`config.mk`:
```
export PLATFORM = ihp-sg13g2
export DESIGN_NAME = array_rw_port_ctrl
export DESIGN_NICKNAME = d
export VERILOG_FILES = /design/src/rtl/array_rw_port_ctrl.sv
export SDC_FILE = /design/constraint.sdc
export NUM_CORES = 1
export LEC_CHECK = 0
export BUFFER_PORTS_ARGS = -buffer_cell sg13g2_buf_2
export CAP_MARGIN = 20
export CORE_ASPECT_RATIO = 1.4
export CORE_MARGIN = 20
export CORE_UTILIZATION = 40
export DETAILED_ROUTE_END_ITERATION = 7
export GPL_TIMING_DRIVEN = 0
export PLACE_DENSITY_LB_ADDON = 0.2
export SLEW_MARGIN = 20
export SYNTH_ARGS = -nofsm -noshare
export SYNTH_HDL_FRONTEND = slang
export SYNTH_SLANG_ARGS = --single-unit
```
`constraint.sdc`:
```
create_clock -name clock -period 2.04 [get_ports clock]
set_input_delay 0.612 -clock clock [delete_from_list [all_inputs] [get_ports clock]]
set_output_delay 0.612 -clock clock [all_outputs]
set_load 0.05 [all_outputs]
```
`src/rtl/array_rw_port_ctrl.sv`:
```
// Single-port RW0 array front end: round-robin write/read arbitration plus credit-managed
// response FIFO. Define ARRAY_RW_CTRL_PERF_EN to add saturating conflict/stall counters.
module array_rw_port_ctrl #(
    parameter int unsigned ADDR_W     = 3,
    parameter int unsigned DATA_W     = 30,
    parameter int unsigned SEG        = 2,
    parameter int unsigned RESP_DEPTH = 2
) (
    input  logic              clock,
    input  logic              reset,

    input  logic              wr_valid,
    output logic              wr_ready,
    input  logic [ADDR_W-1:0] wr_addr,
    input  logic [SEG-1:0]    wr_mask,
    input  logic [DATA_W-1:0] wr_data,

    input  logic              rd_valid,
    output logic              rd_ready,
    input  logic [ADDR_W-1:0] rd_addr,

    output logic              resp_valid,
    input  logic              resp_ready,
    output logic [DATA_W-1:0] resp_data,

    output logic [ADDR_W-1:0] RW0_addr,
    output logic              RW0_en,
    output logic              RW0_wmode,
    output logic [SEG-1:0]    RW0_wmask,
    output logic [DATA_W-1:0] RW0_wdata,
    input  logic [DATA_W-1:0] RW0_rdata
`ifdef ARRAY_RW_CTRL_PERF_EN
    ,
    output logic [15:0]       perf_conflict_cnt,
    output logic [15:0]       perf_credit_stall_cnt
`endif
);

    localparam int unsigned PTR_W = (RESP_DEPTH > 1) ? $clog2(RESP_DEPTH) : 1;
    localparam int unsigned CNT_W = $clog2(RESP_DEPTH + 1);

    logic              blk_q;
    logic              prefer_wr_q;
    logic              inflight_q;
    logic [CNT_W-1:0]  count_q;
    logic [PTR_W-1:0]  wr_ptr_q;
    logic [PTR_W-1:0]  rd_ptr_q;
    logic [DATA_W-1:0] fifo_q [RESP_DEPTH];

    logic active;
    logic credit_ok;
    logic rd_elig;
    logic contest;
    logic grant_wr;
    logic grant_rd;
    logic push;
    logic pop;

    // Grants are held off during reset and for one cycle after it.
    assign active    = !reset && !blk_q;
    assign credit_ok = (32'(count_q) + 32'(inflight_q)) < RESP_DEPTH;
    assign rd_elig   = rd_valid && credit_ok;
    assign contest   = active && wr_valid && rd_elig;

    always_comb begin
        grant_wr = 1'b0;
        grant_rd = 1'b0;
        if (active) begin
            if (wr_valid && rd_elig) begin
                if (prefer_wr_q) begin
                    grant_wr = 1'b1;
                end else begin
                    grant_rd = 1'b1;
                end
            end else if (wr_valid) begin
                grant_wr = 1'b1;
            end else if (rd_elig) begin
                grant_rd = 1'b1;
            end
        end
    end

    always_comb begin
        wr_ready  = grant_wr;
        rd_ready  = grant_rd;
        RW0_en    = grant_wr || grant_rd;
        RW0_wmode = grant_wr;
        RW0_addr  = '0;
        RW0_wmask = '0;
        RW0_wdata = '0;
        if (grant_wr) begin
            RW0_addr  = wr_addr;
            RW0_wmask = wr_mask;
            RW0_wdata = wr_data;
        end else if (grant_rd) begin
            RW0_addr  = rd_addr;
        end
    end

    // Read data lands one cycle after issue; the credit check guarantees a free slot.
    assign push       = inflight_q;
    assign resp_valid = !reset && (count_q != '0);
    assign resp_data  = fifo_q[rd_ptr_q];
    assign pop        = resp_valid && resp_ready;

    always_ff @(posedge clock) begin
        if (reset) begin
            blk_q       <= 1'b1;
            prefer_wr_q <= 1'b1;
            inflight_q  <= 1'b0;
            count_q     <= '0;
            wr_ptr_q    <= '0;
            rd_ptr_q    <= '0;
        end else begin
            blk_q      <= 1'b0;
            inflight_q <= grant_rd;
            if (contest) begin
                prefer_wr_q <= !grant_wr;
            end
            if (push) begin
                wr_ptr_q <= (wr_ptr_q == PTR_W'(RESP_DEPTH - 1)) ? '0 : wr_ptr_q + PTR_W'(1);
            end
            if (pop) begin
                rd_ptr_q <= (rd_ptr_q == PTR_W'(RESP_DEPTH - 1)) ? '0 : rd_ptr_q + PTR_W'(1);
            end
            case ({push, pop})
                2'b10:   count_q <= count_q + CNT_W'(1);
                2'b01:   count_q <= count_q - CNT_W'(1);
                default: count_q <= count_q;
            endcase
        end
    end

    always_ff @(posedge clock) begin
        if (!reset && push) begin
            fifo_q[wr_ptr_q] <= RW0_rdata;
        end
    end

    a_push_has_space: assert property (@(posedge clock) disable iff (reset)
        inflight_q |-> (32'(count_q) < RESP_DEPTH));

`ifdef ARRAY_RW_CTRL_PERF_EN
    logic [15:0] conflict_q;
    logic [15:0] stall_q;

    always_ff @(posedge clock) begin
        if (reset) begin
            conflict_q <= '0;
            stall_q    <= '0;
        end else begin
            if (contest && (conflict_q != 16'hFFFF)) begin
                conflict_q <= conflict_q + 16'd1;
            end
            if (rd_valid && !credit_ok && (stall_q != 16'hFFFF)) begin
                stall_q <= stall_q + 16'd1;
            end
        end
    end

    assign perf_conflict_cnt     = conflict_q;
    assign perf_credit_stall_cnt = stall_q;
`endif

endmodule

```
; After elaboration in Yosys (flattened, before gate mapping)
; Memories as Yosys holds them, arrays and structs flattened. A register that Yosys moved wholly into a read port is not among the register bits.
; Index checks and enable logic that the tools add are counted.
[word_totals]
elab_cells = 50
n_memories = 1
mem_bits_rw = 60
in_bits = 73
regBits = 7
[op_classes]
n_reduce_logical = 14
order_cmp = 1
n_eq_ne = 2
muxes = 21
add_sub_neg = 5
[mem_list]
columns = name, depth, width, read_ports, rd_ports_with_merged_regs, wr, line
row1 = fifo_q, 2, 30, 1, 1, 1, 48  ; logic [DATA_W-1:0] fifo_q [RESP_DEPTH];
[ops]
columns = op, count
row1 = $mux W30, 1
row2 = $mux W1, 16
row3 = $logic_and A1 B1 Y1, 8
row4 = $mux W3, 2
row5 = $pmux W2 S2, 1
row6 = $reduce_bool A2 Y1, 2
row7 = $add A2 B1 Y3, 1
row8 = $logic_not A1 Y1, 3
row9 = $lt A3 B2 Y1 const B, 1
row10 = $add A1 B1 Y1 const B, 2
row11 = $add A2 B1 Y2 const B, 1
row12 = $eq A2 B1 Y1 const B, 1
row13 = $eq A2 B2 Y1 const B, 1
row14 = $mux W2, 1
row15 = $sub A2 B1 Y2 const B, 1
row16 = $logic_or A1 B1 Y1, 1

; Longest topological paths before layout
; Gate-level depths: netlist (run 1).
[logic_depth]
depth_word = 9
ltp_mapped = 6
ltp_nobuf = 4

; Worst setup path after synthesis (run 1)
; Ideal clock, no wire load.
[synth_path]
path_kind = input to output
from = in rd_valid
to = out rd_ready
required_ps = 1428
path_slack_ps = 17
t_arrival_ps = 1411
n_path_buf = 0
cell_stages = 3
path_cell_list = nor2b_2 nand3_1 nor3_1
[synth_via]
elab_chain_len = 5
[synth_rtl]
columns = item, line
row1 = from (decl), 18  ; input logic rd_valid,
row2 = $logic_and A1 B1 Y1 (*), 62  ; assign rd_elig = rd_valid && credit_ok;
row3 = $mux W1, 77  ; end else if (rd_elig) begin
row4 = $mux W1, 75  ; end else if (wr_valid) begin
row5 = $mux W1 (*), 69  ; if (wr_valid && rd_elig) begin
row6 = $mux W1 (*), 68  ; if (active) begin
row7 = to (decl), 19  ; output logic rd_ready,
; Every way passes the cells marked *; elsewhere a longest branch is shown, timed or not.

; Final worst setup path (run 1)
[layout_path]
from = in rd_valid
to = out RW0_wdata[17]
[layout_via]
elab_chain_len = 5
[layout_rtl]
columns = item, line
row1 = $logic_and A1 B1 Y1, 62
row2 = $logic_and A1 B1 Y1, 69
row3 = $mux W1, 69
row4 = $mux W1, 68
row5 = $mux W30, 91  ; if (grant_wr) begin
row6 = to (decl), 30  ; output logic [DATA_W-1:0] RW0_wdata,
; Every way passes these cells.

==> flow_metrics.py, run 1 <==
metrics = {
    "sta": {
        "relSlewSlack_pct": 88.9,
        "fin_crit_ns": 2.03,
        "setup_violations": 0,
        "rsz0062_at_grt": "true",
        "drv_fanout": 1,
        "finalMaxSlewViolations": 0,
        "final-hold-violation-count": 0,
        "worstMarginPinSlew_ns": 0.279,
        "clock_skew_ns": 0.0187,
        "fmax_ghz": 0.492,
        "fin_crit_sh_pct": 99.6,
        "post-route-worst-setup-slack_ns": 0.00754,
    },
    "worst_setup_path": {
        "crit_buf_inv": 5,
        "critPathSlowestCell": "nand3b_1",
        "crit_family": "simple AND/OR/NAND/NOR gates",
        "worst_path_largest_cell_delay_ns": 0.12,
        "crit_path_end_kind": "primary output",
        "worst_setup_path_start_kind": "primary input",
        "path_cells": "buf_8 > nor2b_2 > nand3b_1 > and3_1 > buf_8 > buf_16 > buf_16 > and2_1 > buf_8",
        "cp.required_ns": 1.43,
        "path_class": "primary input to primary output",
        "startpoint": "rd_valid",
        "crit_arrival_ns": 1.42,
        "r2r-start": "inflight_q",
        "r2r_cells": 5,
        "crit_top_cell": "buf_8",
        "r2r_end": "fifo_q[0][24]",
        "path_max_fanout": 8,
        "r2r_setup_slack_ns": 0.80,
    },
    "clock_network": {
        "cts_made_buffers": 17,
        "htree_levels": 4,
        "clk_pin_slew_ns": 0.03,
        "cts_root_buffer": "buf_8",
        "ctsLongestPathBuffers": 2,
        "clock_sinks": 68,
        "cts_tree": "built",
        "clock_latency_ns": 0.30,
    },
    "power_and_ir_drop": {
        "p_comb_share_pct": 17.6,
        "power_density_nw_per_um2": 502,
        "p_leak_nw": 408,
        "p_int_w": 0.00361,
        "p_clk_share_pct": 36.1,
        "p_seq_share_pct": 46.3,
        "switchingPower_w": 0.00100,
        "ir_drop_v": 0.00434,
        "switching_share_pct": 21.8,
    },
    "place": {
        "dp_cells": 475,
        "portBuffers": 142,
        "dpl_worst_slack_ns": -0.229,
        "hpwl_um": 10400,
        "place_congestion": 0.611,
    },
    "detailed_routing": {
        "drt_iter0_markers": 77,
        "wl_metal2_um": 8120,
        "firstDrtPassIters": 4,
        "routedWlPerCell_um": 26.1,
        "via_per_inst": 4.77,
        "metal3_length_um": 5170,
        "vias": 2440,
        "wl_metal4_um": 67,
        "post-route-drc-count": 0,
        "routed_wl_um": 13400,
        "ant_nets": 0,
    },
    "die": {
        "start_util_pct": 41.4,
        "ios": 143,
        "die_h_um": 184,
        "die_w_um": 143,
        "coreArea_um2": 14400,
        "nWellTaps": 0,
        "die_area_um2": 26400,
        "rows": 37,
    },
    "synth": {
        "synth-compound-area-share_pct": 1.07,
        "ys_ff_latch": 68,
        "synth-simple-area-share_pct": 9.82,
        "seq_area_frac_synth_pct": 56.0,
        "syn_area_um2": 5950,
        "synth_top_flop_cell": "dfrbpq_1",
        "postSynthAreaPerCell_um2": 23.5,
        "synth_comb_area_leader": "multiplexers",
        "synthXorXnorAreaFrac_pct": 0.976,
        "synth.mux.area_fraction_pct": 27.4,
        "netlist_instances": 253,
        "ys.warnings.count": 1,
        "synthDistinctLibCells": 24,
    },
    "grt": {
        "grt_antenna_before_repair": 0,
        "grt_max_degree": 17,
        "grt.overflow.total": 0,
        "grt_pass1_wl_um": 19600,
        "grt_use_total_pct": 7.02,
        "grt_pass1_vias": 2672,
    },
    "cells_and_area": {
        "drive_above_1_share_pct": 35.7,
        "utilization_pct": 64.0,
        "fin_nets": 575,
        "layoutNonFillerInstCount": 512,
        "syn2layout_area_growth_pct": 54.5,
        "n_antenna_cell": 0,
    },
    "min_path": {
        "min_path_cells": 1,
        "hp-class": "flip-flop to flip-flop",
        "worstHoldEndpoint": "inflight_q",
        "min-delay-start": "blk_q",
    },
    "outcome": {
        "violations": "max-fanout violations",
        "status": "complete, but fails checks",
    },
    "run": {
        "drv_cap": 0,
    },
}
-- through the flow --
stage / hold slack, ns / TNS, ns / area (um2) / total power [W]
after floorplan: 0.275 / 0 / 6440 / 0.00269
after global placement: 0.289 / -1.99 / 7730 / 0.00292
after detailed placement: 0.306 / -5.74 / 7820 / 0.00294
after CTS: 0.314 / 0 / 9010 / 0.00464
after global routing: 0.301 / -1.02 / 9200 / 0.00478
final: 0.310 / 0 / 9200 / 0.00461
-- Yosys cell counts, types with 2 or more instances --
cell type	instances	share of area, %
nand2_1	5	0.61
nand2b_1	2	0.30
nand4_1	4	0.73
nor3_1	5	0.76
mux2_1	90	27
nor2b_1	3	0.46
buf_16	3	2.3
inv_1	3	0.27
a21oi_1	3	0.46
and2_1	32	4.9
buf_2	6	0.91
nor2_1	6	0.73
nand3b_1	2	0.43
o21ai_1	4	0.61
xnor2_1	3	0.73
nand3_1	2	0.30
buf_1	6	0.73
dfrbpq_1	68	56
-- area by class of cell --
class                           instances  area [um2]
Fill cell                             709        5170
Timing Repair Buffer                  163        1930
Clock buffer                           17         749
Inverter                                3        16.3
Buffer                                 16         258
Clock inverter                         12        65.3
Tie cell                               68         494
Multi-Input combinational cell        165        2350
Sequential cell                        68        3330
-- power by group through the flow --
stage / registers (W) / clock network, W / logic (W)
floorplan: 0.00213 / 0 / 0.000558
global placement: 0.00215 / 0 / 0.000773
detailed placement: 0.00215 / 0 / 0.000781
CTS: 0.00214 / 0.00170 / 0.000805
global route: 0.00215 / 0.00177 / 0.000862
finish: 0.00214 / 0.00167 / 0.000810
-- cell families after synthesis --
kind of cell	count (synthesis)
flip-flops	68
XOR/XNOR	4
buffers and inverters	19
AND/OR/NAND/NOR	64
multiplexers	90
AO/OA/AOI/OAI	7
other	1
-- placed cells by master (no fill, tap or decap), types with 3 or more instances in the layout --
| cell | n |
|---|---|
| nor2b_1 | 3 |
| nor3_1 | 5 |
| and2_2 | 5 |
| a21oi_1 | 3 |
| and2_1 | 27 |
| inv_1 | 15 |
| tiehi | 68 |
| nand4_1 | 4 |
| buf_16 | 22 |
| o21ai_1 | 4 |
| nand2_1 | 4 |
| nor2_1 | 6 |
| buf_2 | 120 |
| buf_4 | 7 |
| buf_8 | 25 |
| mux2_1 | 90 |
| xnor2_1 | 3 |
| dfrbpq_1 | 67 |
| buf_1 | 22 |
-- worst max-delay path by stage --
| stage | end | cells past startpoint |
|---|---|---|
| 2_1_floorplan | rd_ready | 3 |
| 3_3_place_gp | RW0_wdata[23] | 8 |
| 3_5_place_dp | RW0_wdata[2] | 9 |
| 4_1_cts | RW0_wdata[13] | 9 |
| 5_1_grt | RW0_wdata[24] | 9 |
| 6_report | RW0_wdata[17] | 9 |
-- worst reg2reg max path: cells and delay by family, from the launching register on --
family | cells | stage delay, ns
DFF | 1 | 0.22
and+or+nand+nor | 1 | 0.19
buffers and inverters | 3 | 0.48
muxes | 1 | 0.23
-- per-layer routing --
layer	global-route usage (%)	share of wire (%)
Metal5	0	0
Metal4	0	0.50
Metal3	10.1	39
Metal2	18.9	61
-- repair_timing --
action | CTS | global route
resized for setup | 51 | 20
pin swaps | 6 | 16
hold buffers | 0 | 0
setup buffers | 6 | 3
endpoints found under the setup margin | 33 | 34
-- flip-flops by register name, summed over array words and instances (netlist names), named ones only --
| register | flops |
|---|---|
| rd_ptr_q | 1 |
| wr_ptr_q | 1 |
| inflight_q | 1 |
| blk_q | 1 |
| fifo_q | 60 |
| prefer_wr_q | 1 |
| count_q | 2 |
(Power assumes the default switching activity.)
==> run 2: changes to the inputs <==
==> constraint.sdc (replaced) <==
create_clock -name clock -period 1.7 [get_ports clock]
set_input_delay 0.51 -clock clock [delete_from_list [all_inputs] [get_ports clock]]
set_output_delay 0.51 -clock clock [all_outputs]
set_load 0.05 [all_outputs]
==> run 2 against run 1 <==
  * The run ends with max-fanout violations, negative setup slack unresolved
  * Sequential share of layout area fell by 1.2 points
  * Sequential cell count unchanged
  * First-iteration DRC count grew 10%
  * Via count increased by 1.3%
  * Combinational power increased by 23%
  * Critical path depth did not move
  * Clock skew is 0.015 ns lower
  * Register-to-register slack lost 0.31 ns
  * Critical path type unchanged
  * Largest power group unchanged
==> flow_metrics.py, run 2 (same netlist as run 1, synthesis figures left out) <==
metrics = {
    "worst_setup_path": {
        "worst_setup_path_start_kind": "primary input",
        "crit_buf_inv": 5,
        "r2r_cells": 5,
        "path_max_fanout": 4,
        "r2r-start": "inflight_q",
        "r2r_end": "fifo_q[0][6]",
        "cp.required_ns": 1.19,
        "worst_path_largest_cell_delay_ns": 0.12,
        "crit_top_cell": "buf_8",
        "crit_path_end_kind": "primary output",
        "path_class": "primary input to primary output",
        "r2r_setup_slack_ns": 0.49,
        "critPathSlowestCell": "and3_1",
        "crit_family": "simple AND/OR/NAND/NOR gates",
        "crit_arrival_ns": 1.31,
        "path_cells": "buf_8 > nor2b_2 > nand3b_1 > and3_1 > buf_8 > buf_16 > buf_1 > and2_2 > buf_8",
    },
    "sta": {
        "relSlewSlack_pct": 89.1,
        "fin_hold_ws_ns": 0.314,
        "finalMaxSlewViolations": 0,
        "fin_crit_ns": 1.82,
        "setup_tns_ns": -3.21,
        "fin_crit_sh_pct": 107,
        "setup_violations": 37,
        "fmax_ghz": 0.549,
        "drv_fanout": 1,
        "rsz0062_at_grt": "true",
        "clock_skew_ns": 0.00375,
        "final-hold-violation-count": 0,
        "post-route-worst-setup-slack_ns": -0.122,
        "worstMarginPinSlew_ns": 0.273,
    },
    "power_and_ir_drop": {
        "p_int_w": 0.00435,
        "switching_share_pct": 21.7,
        "p_clk_share_pct": 35.8,
        "p_leak_nw": 407,
        "power_density_nw_per_um2": 584,
        "switchingPower_w": 0.00120,
        "ir_drop_v": 0.00461,
        "p_seq_share_pct": 46.2,
        "p_comb_share_pct": 18.0,
    },
    "min_path": {
        "hp-class": "flip-flop to flip-flop",
        "worstHoldEndpoint": "fifo_q[0][25]",
        "min_path_cells": 1,
        "min-delay-start": "fifo_q[0][25]",
    },
    "outcome": {
        "violations": "max-fanout violations, negative setup slack",
        "status": "complete, but fails checks",
    },
    "cells_and_area": {
        "design_area_um2": 9510,
        "fin_nets": 575,
        "largest_register_ff_count": 60,
        "layout_commonest_cell": "buf_2",
        "n_antenna_cell": 0,
        "drive_above_1_share_pct": 42.4,
        "top_regs": "fifo_q (60), count_q (2)",
        "syn2layout_area_growth_pct": 59.7,
        "final_cell_mix": "buf_2 (113), mux2_1 (90), tiehi (68), dfrbpq_1 (66), buf_8 (37)",
        "regMostFlops": "fifo_q",
        "layoutNonFillerInstCount": 512,
    },
    "detailed_routing": {
        "metal3_length_um": 5370,
        "vias": 2471,
        "firstDrtPassIters": 5,
        "wl_metal4_um": 288,
        "via_per_inst": 4.83,
        "wl_metal2_um": 8410,
        "ant_nets": 0,
        "post-route-drc-count": 0,
        "routedWlPerCell_um": 27.5,
        "drt_iter0_markers": 85,
        "routed_wl_um": 14100,
    },
    "die": {
        "rows": 37,
        "die_w_um": 143,
        "start_util_pct": 41.4,
        "coreArea_um2": 14400,
        "die_h_um": 184,
        "ios": 143,
        "die_area_um2": 26400,
        "nWellTaps": 0,
    },
    "place": {
        "dpl_cell_area_um2": 7890,
        "dp_cells": 476,
        "hpwl_um": 10500,
        "portBuffers": 142,
        "place_congestion": 0.615,
    },
    "clock_network": {
        "clock_sinks": 68,
        "cts_root_buffer": "buf_8",
        "hold_buffers": 0,
        "htree_levels": 4,
        "clk_pin_slew_ns": 0.03,
        "ctsLongestPathBuffers": 2,
        "cts_made_buffers": 17,
        "clock_latency_ns": 0.29,
        "cts_tree": "built",
    },
    "grt": {
        "grt_use_total_pct": 7.44,
        "grt_max_degree": 17,
        "grt.overflow.total": 0,
        "grt_pass1_vias": 2676,
        "grt_pass1_wl_um": 20600,
        "grt_antenna_before_repair": 0,
    },
    "run": {
        "drv_cap": 0,
    },
}
run 2: cell types whose count changed in the layout (fill, tap and decap cells not counted), moves of 2 or more:
cell	delta
and2_1	-26
and2_2	+26
buf_8	+12
buf_2	-7
buf_1	-6
buf_16	+2
run 2: area by class of cell:
type | count | area [um2]
fill | 658 | 4860
sequential | 68 | 3330
multi-input combinational | 165 | 2410
timing repair buffer | 163 | 2140
clock buffer | 17 | 749
tie | 68 | 494
buffer | 16 | 298
clock inverter | 12 | 65.3
inverter | 3 | 16.3
run 2: metal layers:
layer   vias up  track usage [%]  part of all wire (%)
Metal5        -                0                     0
Metal1     1374                -                     -
Metal2     1053             20.0                    60
Metal4        0            0.262                   2.0
Metal3       44             10.5                    38
run 2: worst max-delay path by stage:
| stage | from | endpoint | slack, ns | cells after the start |
|---|---|---|---|---|
| after floorplan | rd_valid | RW0_addr[0] | -0.06 | 3 |
| after global placement | rd_valid | RW0_wdata[23] | -0.20 | 8 |
| after CTS | rd_valid | RW0_wdata[16] | -0.11 | 9 |
| after global routing | rd_valid | RW0_wdata[3] | -0.17 | 9 |
| after detailed placement | rd_valid | RW0_wdata[27] | -0.44 | 10 |
| final | rd_valid | RW0_wdata[14] | -0.12 | 9 |
run 2: metrics by stage:
| stage | setup WS [ns] | util, % | total power (W) |
|---|---|---|---|
| finish | -0.122 | 66.2 | 0.00555 |
| global route | -0.167 | 66.2 | 0.00573 |
| CTS | -0.112 | 65.6 | 0.00559 |
| detailed placement | -0.441 | 54.9 | 0.00353 |
| global placement | -0.198 | 54.2 | 0.00350 |
| floorplan | -0.0621 | - | 0.00323 |
run 2: timing repair:
| action | 4_1_cts | 5_1_grt |
|---|---|---|
| setup buffers | 11 | 3 |
| endpoints found under the hold margin | 0 | 0 |
| setup endpoints to repair | 62 | 62 |
| resized for setup | 89 | 12 |
| pin swaps | 23 | 7 |
run 2: power groups by stage:
stage / logic (W) / clock network (W) / registers, W
CTS: 0.00100 / 0.00202 / 0.00257
detailed placement: 0.000945 / 0 / 0.00259
global route: 0.00106 / 0.00208 / 0.00259
floorplan: 0.000674 / 0 / 0.00255
global placement: 0.000930 / 0 / 0.00257
finish: 0.00100 / 0.00199 / 0.00257
